$ cat config.mk
export PLATFORM = asap7
export DESIGN_NAME = pwm_recon_ctrl
export DESIGN_NICKNAME = d
export VERILOG_FILES = /design/src/rtl/pwm_recon_ctrl.sv
export SDC_FILE = /design/constraint.sdc
export NUM_CORES = 1
export LEC_CHECK = 0
export BUFFER_PORTS_ARGS = -buffer_cell BUFx2_ASAP7_75t_R
export CORE_UTILIZATION = 45
export CORNER = WC
export CTS_CLUSTER_SIZE = 16
export DETAILED_ROUTE_END_ITERATION = 6
export GPL_TIMING_DRIVEN = 0
export HOLD_SLACK_MARGIN = 15.0
export PLACE_DENSITY = 0.65
export SKIP_CTS_REPAIR_TIMING = 1
export SLEW_MARGIN = 10
export SYNTH_ARGS = -nofsm -noshare
export SYNTH_HDL_FRONTEND = slang
export SYNTH_SLANG_ARGS = --single-unit
$ cat constraint.sdc
# times in ps, capacitances in fF
create_clock -name clk -period 800 [get_ports clk]
set_input_delay 200 -clock clk [delete_from_list [all_inputs] [get_ports clk]]
set_output_delay 200 -clock clk [all_outputs]
set_load 5 [all_outputs]
$ cat src/rtl/pwm_recon_ctrl.sv
// pwm_recon_ctrl
//   Measures an incoming PWM stream, locks onto it once a valid period has
//   been observed, and drives a registered reconstruction of the waveform.
//   When the input goes quiet while locked, the block can keep producing
//   the last measured waveform for a bounded number of periods (holdover).
//
// Build option:
//   PWM_RECON_HOLDOVER_EN  defined   : HOLDOVER state with phase generator.
//                          undefined : a locked timeout drops straight to IDLE
//                                      and 'lost' pulses for one cycle.
//
// Ports:
//   clk        in   system clock, rising edge
//   rst_n      in   asynchronous active-low reset
//   pwm_in     in   asynchronous PWM input
//   recon_out  out  registered reconstructed PWM
//   locked     out  high while in LOCKED
//   lost       out  high while in HOLDOVER (or 1-cycle timeout pulse)
//   period_q   out  last measured period in clk cycles
//   high_q     out  last measured high time in clk cycles
//   state_dbg  out  current FSM state (IDLE=0 MEASURE=1 LOCKED=2 HOLDOVER=3)

module pwm_recon_ctrl #(
  parameter int CNT_W      = 16,
  parameter int MIN_PERIOD = 16,
  parameter int HOLD_MAX   = 4
) (
  input  logic             clk,
  input  logic             rst_n,
  input  logic             pwm_in,
  output logic             recon_out,
  output logic             locked,
  output logic             lost,
  output logic [CNT_W-1:0] period_q,
  output logic [CNT_W-1:0] high_q,
  output logic [1:0]       state_dbg
);

  typedef enum logic [1:0] {
    IDLE     = 2'd0,
    MEASURE  = 2'd1,
    LOCKED   = 2'd2,
    HOLDOVER = 2'd3
  } state_t;

  localparam logic [CNT_W-1:0] MIN_P = CNT_W'(MIN_PERIOD);
  localparam logic [CNT_W-1:0] ONE   = CNT_W'(1);

  // Parameter sanity: a zero holdover length or a period shorter than the
  // edge detector can resolve makes no sense.
  if (MIN_PERIOD < 2 || HOLD_MAX < 1) begin : g_param_check
    $error("pwm_recon_ctrl: MIN_PERIOD must be >= 2 and HOLD_MAX >= 1");
  end

  state_t state, state_nxt;

  logic             s1, s2, s3;
  logic             rise, fall;
  logic [CNT_W-1:0] cnt;
  logic             cnt_sat;
  logic             fall_seen;
  logic [CNT_W:0]   tmo_lim;
  logic             timeout;
  logic             recon_nxt;
  logic             cap_period;

  // s3 is only the edge-detect history; a single-bit compare can never flag
  // rise and fall together.
  assign rise    = s2 & ~s3;
  assign fall    = ~s2 & s3;
  assign cnt_sat = &cnt;

  // Timeout at 1.25 x period, evaluated one bit wider so it cannot wrap.
  assign tmo_lim = {1'b0, period_q} + {3'b000, period_q[CNT_W-1:2]};
  assign timeout = ({1'b0, cnt} == tmo_lim);

`ifdef PWM_RECON_HOLDOVER_EN
  localparam int HC_W = (HOLD_MAX > 1) ? $clog2(HOLD_MAX) : 1;
  localparam logic [HC_W-1:0] HOLD_LAST = HC_W'(HOLD_MAX - 1);

  logic [CNT_W-1:0] ph, ph_nxt;
  logic [HC_W-1:0]  hold_cnt, hold_cnt_nxt;
  logic             ph_wrap;

  assign ph_wrap = (ph == period_q);
`else
  logic lost_q;
`endif

  always_comb begin
    state_nxt  = state;
    recon_nxt  = s2;
    cap_period = 1'b0;
`ifdef PWM_RECON_HOLDOVER_EN
    ph_nxt       = '0;
    hold_cnt_nxt = '0;
`endif
    case (state)
      IDLE: begin
        if (rise) state_nxt = MEASURE;
      end
      MEASURE: begin
        if (rise) begin
          cap_period = 1'b1;
          if (cnt >= MIN_P && fall_seen) state_nxt = LOCKED;
        end else if (cnt_sat) begin
          state_nxt = IDLE;
        end
      end
      LOCKED: begin
        // A rise always wins over a coincident timeout.
        if (rise) begin
          if (cnt < MIN_P) state_nxt = MEASURE;  // glitch: keep old period
          else             cap_period = 1'b1;
        end else if (timeout) begin
`ifdef PWM_RECON_HOLDOVER_EN
          state_nxt = HOLDOVER;
          ph_nxt    = ONE;
          recon_nxt = (ONE <= high_q);
`else
          state_nxt = IDLE;
          recon_nxt = 1'b0;
`endif
        end
      end
      HOLDOVER: begin
`ifdef PWM_RECON_HOLDOVER_EN
        if (rise) begin
          state_nxt = MEASURE;
        end else if (ph_wrap) begin
          if (hold_cnt == HOLD_LAST) begin
            state_nxt = IDLE;
            recon_nxt = 1'b0;
          end else begin
            ph_nxt       = ONE;
            hold_cnt_nxt = hold_cnt + HC_W'(1);
            recon_nxt    = (ONE <= high_q);
          end
        end else begin
          ph_nxt       = ph + ONE;
          hold_cnt_nxt = hold_cnt;
          recon_nxt    = (ph_nxt <= high_q);
        end
`else
        state_nxt = IDLE;
`endif
      end
      default: state_nxt = IDLE;
    endcase
  end

  always_ff @(posedge clk or negedge rst_n) begin
    if (!rst_n) begin
      state     <= IDLE;
      s1        <= 1'b0;
      s2        <= 1'b0;
      s3        <= 1'b0;
      cnt       <= '0;
      fall_seen <= 1'b0;
      period_q  <= '0;
      high_q    <= '0;
      recon_out <= 1'b0;
`ifdef PWM_RECON_HOLDOVER_EN
      ph        <= '0;
      hold_cnt  <= '0;
`else
      lost_q    <= 1'b0;
`endif
    end else begin
      s1        <= pwm_in;
      s2        <= s1;
      s3        <= s2;
      state     <= state_nxt;
      recon_out <= recon_nxt;
      if (rise)          cnt <= ONE;
      else if (!cnt_sat) cnt <= cnt + ONE;
      if (rise)      fall_seen <= 1'b0;
      else if (fall) fall_seen <= 1'b1;
      if (fall)       high_q   <= cnt;
      if (cap_period) period_q <= cnt;
`ifdef PWM_RECON_HOLDOVER_EN
      ph        <= ph_nxt;
      hold_cnt  <= hold_cnt_nxt;
`else
      lost_q    <= (state == LOCKED) && !rise && timeout;
`endif
    end
  end

  assign locked    = (state == LOCKED);
  assign state_dbg = state;
`ifdef PWM_RECON_HOLDOVER_EN
  assign lost      = (state == HOLDOVER);
`else
  assign lost      = lost_q;
`endif

endmodule

## Word-level counts from Yosys, hierarchy flattened

Cells that the tools add are included.

- Register bits after elaboration: 56
- Bits in latches: 0
- RAM bits: 0
- Bits in read-only memories: 0
- Memories: 0

- Add/subtract/negate cells: 2
- Multiply operators: 0
- Div/mod/pow operators: 0
- $lt $le $gt $ge: 2
- Eq/ne operators: 10
- Shift operators: 0
- Multiplexer cells: 19
- Bitwise gates (word level): 4
- Reductions and logical operators: 8

Operators with widths:

| kind | count |
|---|---|
| two-way mux 16 bit | 2 |
| adder 16 x 14 -> 17 bit | 1 |
| equality test 16 x 17 -> 1 bit | 1 |
| adder 16 x 1 -> 16 bit, second input constant | 1 |
| >= comparator 16 x 5 -> 1 bit, second input constant | 1 |
| less-than comparator 16 x 5 -> 1 bit, second input constant | 1 |
| AND reduction 16 bit | 1 |
| two-way mux 2 bit | 7 |
| two-way mux 1 bit | 8 |
| case mux 2 bit (4 select lines) | 1 |
| != test 3 bit, second input constant | 2 |
| AND reduction 5 bit | 1 |
| equality test 2 bit, second input constant | 2 |
| != test 2 bit, second input constant | 2 |
| logical AND 1 bit | 3 |
| != test 3 x 1 -> 1 bit, second input constant | 1 |
| != test 3 x 2 -> 1 bit, second input constant | 1 |
| bitwise AND 1 bit | 2 |
| equality test 2 x 1 -> 1 bit, second input constant | 1 |
| zero test 2 bit | 1 |
| NOT 1 bit | 2 |
| case mux 1 bit (2 select lines) | 1 |
| nonzero test 2 bit | 1 |
| zero test 1 bit | 1 |

## Logic depth before layout (Yosys ltp)

Gate-level depths: netlist of run 1.

- Depth in word-level cells: 5
- Gate-level depth with buffers: 12
- Depth with buffers taken out: 11

## Least setup slack after synthesis of run 1

OpenSTA, ideal clock, no wires.

- Path type: flip-flop to flip-flop
- From: reg period_q[2]
- To: reg lost_q, in the netlist lost
- Setup time: 36.3 ps
- Arrival: 630.0 ps
- Data required time: 763.7 ps
- Slack: 133.7 ps
- Cell stages (with the launch flop): 13
- Period minus slack after synthesis: 666.3 ps
- Cell sequence: DFFASRHQNx1 -> BUFx2 -> OR2x2 -> FAx1 -> INVx1 -> MAJx2 -> MAJx2 -> XNOR2x2 -> OR5x1 -> OR4x1 -> OR4x1 -> OR5x1 -> NOR2x1

- Cells in the longest elaborated chain, start to end: 3

Ends and longest elaborated chain:

| element | RTL line | RTL |
|---|---|---|
| start, declared | 34 | `output logic [CNT_W-1:0] period_q,` |
| start signal, assigned | 180 | `if (cap_period) period_q <= cnt;` |
| adder 16 x 14 -> 17 bit | 74 | `assign tmo_lim = {1'b0, period_q} + {3'b000, period_q[CNT_W-1:2]};` |
| equality test 16 x 17 -> 1 bit | 75 | `assign timeout = ({1'b0, cnt} == tmo_lim);` |
| logical AND 1 bit | 185 | `lost_q <= (state == LOCKED) && !rise && timeout;` |
| end signal, assigned | 185 |  |
| end, declared | 87 | `logic lost_q;` |

No other way between the ends.
A chain may end at the register's enable or synchronous reset.

## Worst setup path after layout of run 1

- From: reg cnt[4]
- To: reg cnt[1]

- Cells in the longest elaborated chain, start to end: 2

Ends and longest elaborated chain:

| element | RTL line | RTL |
|---|---|---|
| start, declared | 59 | `logic [CNT_W-1:0] cnt;` |
| start signal, assigned | 176 | `else if (!cnt_sat) cnt <= cnt + ONE;` |
| AND reduction 16 bit | 71 | `assign cnt_sat = &cnt;` |
| != test 2 bit (no line) | -- |  |

No other way between the ends.

==> results of run 1 <==
registers in the layout, indices dropped and copies added (netlist names):
name / cells
high_q: 16
state_dbg: 2
recon_out: 1
fall_seen: 1
period_q: 16
cnt: 16
lost: 1
s1: 1
s2: 1
s3: 1
per-stage QoR:
step	instance area, sq um	power, mW	util (%)	setup slack [ps]
after floorplan	58.4	0.244	-	134
after global placement	63.7	0.267	51.7	94.5
after detailed placement	64.2	0.269	52.1	93.1
after CTS	65.3	0.308	53.0	87.0
after global routing	65.3	0.319	53.0	65.9
final	65.3	0.307	53.0	87.2
per-layer routing:
layer,routed length [microns],vias up
M5,19,0
M2,407,2136
M7,0,-
M1,-,1506
M3,513,151
M6,0,0
M4,63,24
power groups by stage:
stage	Sequential, mW	Clock, mW	Combinational, mW
after global placement	0.0780	0	0.189
after global routing	0.0775	0.0418	0.200
final	0.0765	0.0398	0.191
after CTS	0.0766	0.0403	0.192
after floorplan	0.0764	0	0.167
after detailed placement	0.0783	0	0.191
cells in the mapped netlist, types with 5 or more instances:
library cell | instances | area share [%]
MAJx2_ASAP7_75t_R | 7 | 1.6
XOR2x2_ASAP7_75t_R | 27 | 7.7
OAI21x1_ASAP7_75t_R | 5 | 1.0
OR3x1_ASAP7_75t_R | 26 | 4.1
AO32x1_ASAP7_75t_R | 6 | 1.2
OR4x1_ASAP7_75t_R | 5 | 0.91
AOI21x1_ASAP7_75t_R | 20 | 4.2
BUFx2_ASAP7_75t_R | 31 | 4.0
NAND2x1_ASAP7_75t_R | 24 | 3.7
AND2x2_ASAP7_75t_R | 11 | 1.7
OA21x2_ASAP7_75t_R | 41 | 7.5
XNOR2x2_ASAP7_75t_R | 23 | 6.6
DFFASRHQNx1_ASAP7_75t_R | 56 | 38
AND3x1_ASAP7_75t_R | 20 | 3.1
INVx1_ASAP7_75t_R | 47 | 3.7
AO21x1_ASAP7_75t_R | 28 | 4.4
OR2x2_ASAP7_75t_R | 9 | 1.4
area by class of cell:
type	count	area [sq um]	share of cell area, %
multi-input cells	272	30.2	46.2
flip-flops and latches	56	21.2	32.5
repair buffers	41	3.38	5.18
plain buffers	34	2.52	3.86
tie cells	56	2.45	3.75
well taps	82	2.39	3.66
inverters	47	2.06	3.15
clock buffers	8	1.09	1.67
worst register-to-register path: stages, from the launching register on:
cell	delay (ps)
DFFASRHQNx1_ASAP7_75t_R	139
OR5x1_ASAP7_75t_R	103
OR4x1_ASAP7_75t_R	79
OR3x1_ASAP7_75t_R	60
OR3x1_ASAP7_75t_R	55
OR2x2_ASAP7_75t_R	48
OR3x1_ASAP7_75t_R	66
NOR2x2_ASAP7_75t_R	37
BUFx2_ASAP7_75t_R	58
OA21x2_ASAP7_75t_R	41
final timing paths:
path / slack (ps) / cells past startpoint / to / startpoint
min in group asynchronous: 109 / 1 / recon_out / rst_n
setup / recovery: 87 / 9 / cnt[1] / cnt[4]
hold reg to reg: 68 / 1 / s2 / s1
hold / removal: 68 / 1 / s2 / s1
setup reg to reg: 87 / 9 / cnt[1] / cnt[4]
max in group asynchronous: 604 / 2 / high_q[2] / rst_n
kinds of logic (layout without fill, tap and decap cells):
logic type | count (synthesis) | after routing
DFF | 56 | 56
and+or+nand+nor | 106 | 106
xor gates and xnor gates | 50 | 50
buffers and inverters | 81 | 130
adders and majority gates | 8 | 8
other | 1 | 56
AOI/OAI and AO/OA | 108 | 108
==> run summary, run 1 <==
Worst Path Class, Setup: flip-flop to flip-flop
core area: 123 sq um
clock buffer count from CTS: 5
Static Leakage: 637 nW
TNS Setup: 0 ps
net switching power: 0.118 mW
top library cells by usage in the layout, fill and taps aside: 69 x BUFx2_ASAP7_75t_R, 56 x DFFASRHQNx1_ASAP7_75t_R, 56 x TIEHIx1_ASAP7_75t_R, 47 x INVx1_ASAP7_75t_R, 41 x OA21x2_ASAP7_75t_R
DP HPWL: 794 microns
pin count of the biggest net entering global routing: 24
wire length of the first global-routing pass: 1630 microns
fraction of layout cells with a size suffix above 1: 40.5%
portion of total power attributed to the clock network: 13.0%
final routed wirelength across all metal layers: 1010 microns
number of hold violations in the final report: 0
Total Nets Final: 517
netlist area before placement: 56.0 sq um
share of total power in sequential cells: 24.9%
routing usage on M2: 16.6%
endpoint type of the worst setup path: flip-flop
count of standard-cell rows: 41
worst hold slack after final layout: 67.9 ps
area growth from synthesis to layout: 16.6%
M4 layer usage reported by global route: 1.86%
most frequent standard cell in the layout excluding fill and tap cells: BUFx2_ASAP7_75t_R
post-synthesis compound-gate area fraction: 20.3%
top cell family by delay on the critical path: simple AND/OR/NAND/NOR gates
via count of the routed design: 3817
basic-gate share of the synthesized area counting and, or, nand and nor cells: 17.2%
GP Congestion: 0.522
run status: completed
Initial Utilization: 45.5%
crit path time final: 713 ps
Root Buffer: BUFx4_ASAP7_75t_R
max-slew violations: 0
cells along the critical path: OR5x1 -> OR4x1 -> OR3x1 -> OR3x1 -> OR2x2 -> OR3x1 -> NOR2x2 -> BUFx2 -> OA21x2
VDD IR-drop max: 1790 uV
count of state elements after synthesis: 56
Switching Fraction: 38.6%
fraction of synthesized cell area in xor and xnor cells: 14.3%
Boundary Pins: 40
sequential-to-total area share from yosys stat: 37.9%
Pwr Density: 4700 nW/um^2
top flip-flop cell by instance count after synthesis: DFFASRHQNx1_ASAP7_75t_R
Post-Synthesis Cells: 410
FFs w/ async S/R, synth: 100%
post-route clock period utilization: 89.1%
count of buffers inserted at the top-level ports: 39
Worst Skew: 7.51 ps
Chip Width: 13.2 microns
busiest metal layer after global routing: M2
aggregate global routing overflow: 0
H-tree depth: 2
global-route M3 utilization: 14.6%
headroom to the max-slew limit: 62.5%
CTS Buffer Depth: 2
cell total after placement: 588
arrival time reported for the critical path endpoint: 772 ps
WP data required: 860 ps
cell with the biggest individual delay on the critical path: DFFASRHQNx1_ASAP7_75t_R
count of nets left with antenna violations after detail routing: 0
count of yosys warnings during synthesis: 1
Internal: 0.188 mW
Post-Synthesis Mean Instance Area: 0.137 sq um
CTS sink count: 56
global-route usage over all layers: 7.14%
residual DRC count: 0
critical path buffer and inverter count: 1
clock-pin slew of the registers on the worst-case setup and hold paths: 43 ps
WL per Instance: 1.69 microns
Final setup violation count: 0
adder-cell share of the synthesized area: 2.00%
number of global-route vias before repair: 3419
number of fill cells in the layout: 655
number of detailed-routing iterations run before antenna repair: 4
iteration-0 DRC count of the detailed router: 48
via density per instance: 6.40
Cell Count, Final, Fillers Out: 596
share of total power in combinational logic: 62.1%
main combinational cell family by area after synthesis: compound AO/OA/AOI/OAI gates
unrepaired setup endpoints after global routing: no
clock latency on the worst-skew pair: 87 ps
maximum fanout along the worst path: 10
number of antenna cells inserted: 0
Die H: 13.2 microns
distinct cell type count after synthesis: 31
path category of the worst min-delay check: flip-flop to flip-flop
library cell appearing most often on the critical path: OR3x1_ASAP7_75t_R
element type at the critical path start: flip-flop
Max Freq: 1400 MHz
actual transition at the worst max-transition pin: 120 ps
max-cap violations: 0
CTS tree: built
floorplan die area: 173 sq um
peak per-stage delay on the critical path: 139 ps
Note: power is estimated with default switching activity, not from simulation.
==> run 2: changes to the inputs <==
- PLACE_DENSITY: 0.65 -> 0.66
- clock period: 800 -> 862 ps (I/O delays scaled with it)
==> run summary, run 2 (synthesis results as in run 1) <==
run status: completed
clock latency on the worst-skew pair: 86 ps
number of antenna cells inserted: 0
peak per-stage delay on the critical path: 137 ps
leading registers by flop count: cnt x16, high_q x16, period_q x16
CTS Buffer Depth: 2
number of global-route vias before repair: 3577
WL per Instance: 1.67 microns
Final setup violation count: 0
slack of the worst reg-to-reg path: 151 ps
clock buffer count from CTS: 5
pin count of the biggest net entering global routing: 28
library cell appearing most often on the critical path: OR3x1_ASAP7_75t_R
residual DRC count: 0
Worst Path Class, Setup: flip-flop to flip-flop
GP Congestion: 0.527
share of total power in combinational logic: 63.6%
headroom to the max-slew limit: 60.6%
clock-pin slew of the registers on the worst-case setup and hold paths: 44 ps
top library cells by usage in the layout, fill and taps aside: 71 x BUFx2_ASAP7_75t_R, 56 x DFFASRHQNx1_ASAP7_75t_R, 56 x TIEHIx1_ASAP7_75t_R, 47 x INVx1_ASAP7_75t_R, 41 x OA21x2_ASAP7_75t_R
Pwr Density: 4280 nW/um^2
Internal: 0.169 mW
crit path time final: 711 ps
worst-case setup margin in the final layout: 151 ps
via count of the routed design: 3780
Die H: 13.2 microns
via density per instance: 6.34
number of hold violations in the final report: 0
most frequent standard cell in the layout excluding fill and tap cells: BUFx2_ASAP7_75t_R
max-cap violations: 0
count of standard-cell rows: 41
VDD IR-drop max: 1670 uV
cells along the critical path: OR5x1 -> OR4x1 -> OR3x1 -> OR3x1 -> OR2x2 -> OR3x1 -> NOR2x2 -> BUFx2 -> OA21x2
aggregate global routing overflow: 0
floorplan die area: 173 sq um
unrepaired setup endpoints after global routing: no
post-route clock period utilization: 82.5%
Root Buffer: BUFx4_ASAP7_75t_R
arrival time reported for the critical path endpoint: 768 ps
Static Leakage: 630 nW
global-route usage over all layers: 7.22%
launching point of the worst reg2reg path: cnt[4]
number of detailed-routing iterations run before antenna repair: 2
final routed wirelength across all metal layers: 998 microns
Switching Fraction: 39.2%
terminating pin of the worst hold path: s2
WP data required: 919 ps
net switching power: 0.109 mW
Worst Skew: 6.75 ps
worst hold slack after final layout: 67.7 ps
portion of total power attributed to the clock network: 10.9%
wire length of the first global-routing pass: 1670 microns
cell total after placement: 588
cell with the biggest individual delay on the critical path: DFFASRHQNx1_ASAP7_75t_R
maximum fanout along the worst path: 10
core area: 123 sq um
Initial Utilization: 45.5%
path category of the worst min-delay check: flip-flop to flip-flop
iteration-0 DRC count of the detailed router: 63
CTS sink count: 56
area growth from synthesis to layout: 16.1%
Max Freq: 1410 MHz
final standard cell utilization of the core: 52.8%
fraction of layout cells with a size suffix above 1: 40.5%
logic depth of the worst register-to-register path: 9
H-tree depth: 2
R2R Path End: cnt[1]
count of buffers inserted at the top-level ports: 39
max-slew violations: 0
element type at the critical path start: flip-flop
post-place setup slack: 154 ps
Chip Width: 13.2 microns
Boundary Pins: 40
endpoint type of the worst setup path: flip-flop
Worst Hold Launch: s1
CTS tree: built
count of nets left with antenna violations after detail routing: 0
Total Nets Final: 517
share of total power in sequential cells: 25.5%
TNS Setup: 0 ps
hold path cells: 1
Cell Count, Final, Fillers Out: 596
DP HPWL: 796 microns
actual transition at the worst max-transition pin: 126 ps
[run 2: cell count changes in the layout (fill, tap and decap cells not counted)]
cell / change
BUFx10_ASAP7_75t_R: -1
BUFx12f_ASAP7_75t_R: -2
BUFx16f_ASAP7_75t_R: +1
BUFx2_ASAP7_75t_R: +2
[run 2: per-layer routing]
layer / global-route usage (%) / share of wire (%) / vias up / wire length (microns)
M2: 16.6 / 40 / 2090 / 402
M6: 0 / 0 / 0 / 0
M3: 15.0 / 51 / 159 / 509
M4: 1.79 / 6.4 / 25 / 64
M1: - / - / 1506 / -
M5: 1.84 / 2.2 / 0 / 22
M7: 0 / 0 / - / 0
[run 2: area by class of cell]
cell class	count	area (sq um)
fill	687	58.1
multi-input combinational	272	30.2
sequential	56	21.2
timing repair buffer	41	3.38
buffer	34	2.52
tie	56	2.45
tap	82	2.39
inverter	47	2.06
clock buffer	8	0.831
[run 2: worst max-delay path by stage]
stage / start / end / depth (start not counted)
final: cnt[4] / cnt[1] / 9
after global routing: cnt[4] / cnt[8] / 9
after CTS: cnt[4] / cnt[8] / 9
after detailed placement: cnt[4] / cnt[8] / 9
after global placement: cnt[4] / cnt[11] / 9
after floorplan: period_q[2] / lost / 12
[run 2: stage by stage]
step	total power, mW	area [sq um]
3_5_place_dp	0.250	64.2
6_report	0.279	65.0
4_1_cts	0.280	65.0
3_3_place_gp	0.248	63.7
2_1_floorplan	0.226	58.4
5_1_grt	0.290	65.0
[run 2: power groups by stage]
| stage | clock, mW | sequential, mW | combinational, mW |
|---|---|---|---|
| 2_1_floorplan | 0 | 0.0709 | 0.155 |
| 3_3_place_gp | 0 | 0.0724 | 0.176 |
| 3_5_place_dp | 0 | 0.0725 | 0.178 |
| 4_1_cts | 0.0311 | 0.0710 | 0.178 |
| 5_1_grt | 0.0328 | 0.0719 | 0.185 |
| 6_report | 0.0304 | 0.0709 | 0.177 |
[run 2: worst max-delay path: cells and delay by family, from the launching register on]
family	cells	cell delay, ps
buffers and inverters	1	57
DFF	1	137
and+or+nand+nor	7	446
AOI/OAI and AO/OA	1	41
==> run 3: changes to the inputs <==
- clock period: 862 -> 720 ps (I/O delays scaled with it)
==> run summary, run 3 (synthesis results as in run 1) <==
Worst Hold Launch: s1
aggregate global routing overflow: 0
iteration-0 DRC count of the detailed router: 62
maximum fanout along the worst path: 8
VDD IR-drop max: 2030 uV
residual DRC count: 0
launching point of the worst reg2reg path: period_q[2]
DP HPWL: 796 microns
top routing layer used: M5
number of global-route vias before repair: 3577
Boundary Pins: 40
headroom to the max-slew limit: 62.0%
via count of the routed design: 3869
Total Nets Final: 527
endpoint type of the worst setup path: flip-flop
Die H: 13.2 microns
arrival time reported for the critical path endpoint: 760 ps
max-slew violations: 0
run status: completed
H-tree depth: 2
Worst Path Class, Setup: flip-flop to flip-flop
crit path time final: 702 ps
worst hold slack after final layout: 68.0 ps
number of hold violations in the final report: 0
Initial Utilization: 45.5%
leading registers by flop count: cnt x16, high_q x16, period_q x16
count of standard-cell rows: 41
Pwr Density: 5160 nW/um^2
hold path cells: 1
most frequent standard cell in the layout excluding fill and tap cells: BUFx2_ASAP7_75t_R
R2R Path End: lost
fraction of layout cells with a size suffix above 1: 41.6%
clock buffer count from CTS: 5
post-route clock period utilization: 97.5%
routed length on M3: 523 microns
number of fill cells in the layout: 688
Static Leakage: 645 nW
clock latency on the worst-skew pair: 85 ps
M2 layer wirelength in the final routing: 398 microns
wire length of the first global-routing pass: 1670 microns
via density per instance: 6.38
count of buffers inserted at the top-level ports: 39
floorplan die area: 173 sq um
element type at the critical path start: flip-flop
actual transition at the worst max-transition pin: 122 ps
final routed wirelength across all metal layers: 1010 microns
Max Freq: 1420 MHz
number of antenna cells inserted: 0
final standard cell utilization of the core: 53.5%
routed wl M4: 65 microns
top library cells by usage in the layout, fill and taps aside: 79 x BUFx2_ASAP7_75t_R, 56 x DFFASRHQNx1_ASAP7_75t_R, 56 x TIEHIx1_ASAP7_75t_R, 47 x INVx1_ASAP7_75t_R, 41 x OA21x2_ASAP7_75t_R
WP data required: 777 ps
Chip Width: 13.2 microns
path category of the worst min-delay check: flip-flop to flip-flop
number of detailed-routing iterations run before antenna repair: 2
Root Buffer: BUFx4_ASAP7_75t_R
count of nets left with antenna violations after detail routing: 0
CTS tree: built
CTS sink count: 56
logic depth of the worst register-to-register path: 12
global-route usage over all layers: 7.22%
Final setup violation count: 0
area growth from synthesis to layout: 17.5%
CTS Buffer Depth: 2
slack of the worst reg-to-reg path: 18 ps
GP Congestion: 0.527
terminating pin of the worst hold path: s2
core area: 123 sq um
max-cap violations: 0
clock-pin slew of the registers on the worst-case setup and hold paths: 42 ps
pin count of the biggest net entering global routing: 28
Worst Skew: 5.67 ps
WL per Instance: 1.67 microns
-- run 3: how the worst max path moves through the flow --
stage | endpoint | slack (ps) | start | depth (start not counted)
6_report | lost | 18 | period_q[2] | 12
5_1_grt | lost | -2 | period_q[2] | 12
4_1_cts | cnt[8] | 5 | cnt[4] | 9
2_1_floorplan | lost | 54 | period_q[2] | 12
3_5_place_dp | cnt[8] | 12 | cnt[4] | 9
3_3_place_gp | cnt[11] | 15 | cnt[4] | 9
-- run 3: final cells by class --
class                      count  area (sq um)  area share, %
buffer                        34          2.61           3.96
clock buffer                   8         0.831           1.26
inverter                      47          2.06           3.12
multi-input combinational    272          30.2           45.8
sequential                    56          21.2           32.2
tap                           82          2.39           3.63
tie                           56          2.45           3.72
timing repair buffer          51          4.11           6.24
-- run 3: metal layers --
layer | track usage, % | up-vias
M1 | - | 1526
M2 | 16.6 | 2157
M3 | 15.0 | 161
M4 | 1.79 | 25
M5 | 1.84 | 0
M6 | 0 | 0
M7 | 0 | -
-- run 3: power by group --
part / switching [mW] / internal (mW)
Sequential: 0.0103 / 0.0733
Combinational: 0.101 / 0.118
Clock: 0.0207 / 0.0156
-- run 3: worst max-delay path, stage by stage (launching register included) --
cell and delay (ps):
DFFASRHQNx1_ASAP7_75t_R 100, BUFx6f_ASAP7_75t_R 40, OR2x2_ASAP7_75t_R 38, FAx1_ASAP7_75t_R 42, INVx1_ASAP7_75t_R 27, MAJx2_ASAP7_75t_R 46, MAJx2_ASAP7_75t_R 48, XNOR2x2_ASAP7_75t_R 42
OR5x1_ASAP7_75t_R 62, OR4x1_ASAP7_75t_R 64, OR4x1_ASAP7_75t_R 58, OR5x1_ASAP7_75t_R 85, NOR2x1_ASAP7_75t_R 22
-- run 3: through the flow --
stage / setup TNS (ps) / instances / power [mW] / cell area (sq um) / setup WS [ps]
detailed placement: 0 / 588 / 0.300 / 64.2 / 11.7
global placement: 0 / 586 / 0.297 / 63.7 / 15.0
finish: 0 / 606 / 0.340 / 65.8 / 17.9
floorplan: 0 / 465 / 0.271 / 58.4 / 53.7
global route: -2.11 / 606 / 0.354 / 65.8 / -2.11
CTS: 0 / 596 / 0.335 / 65.0 / 4.79
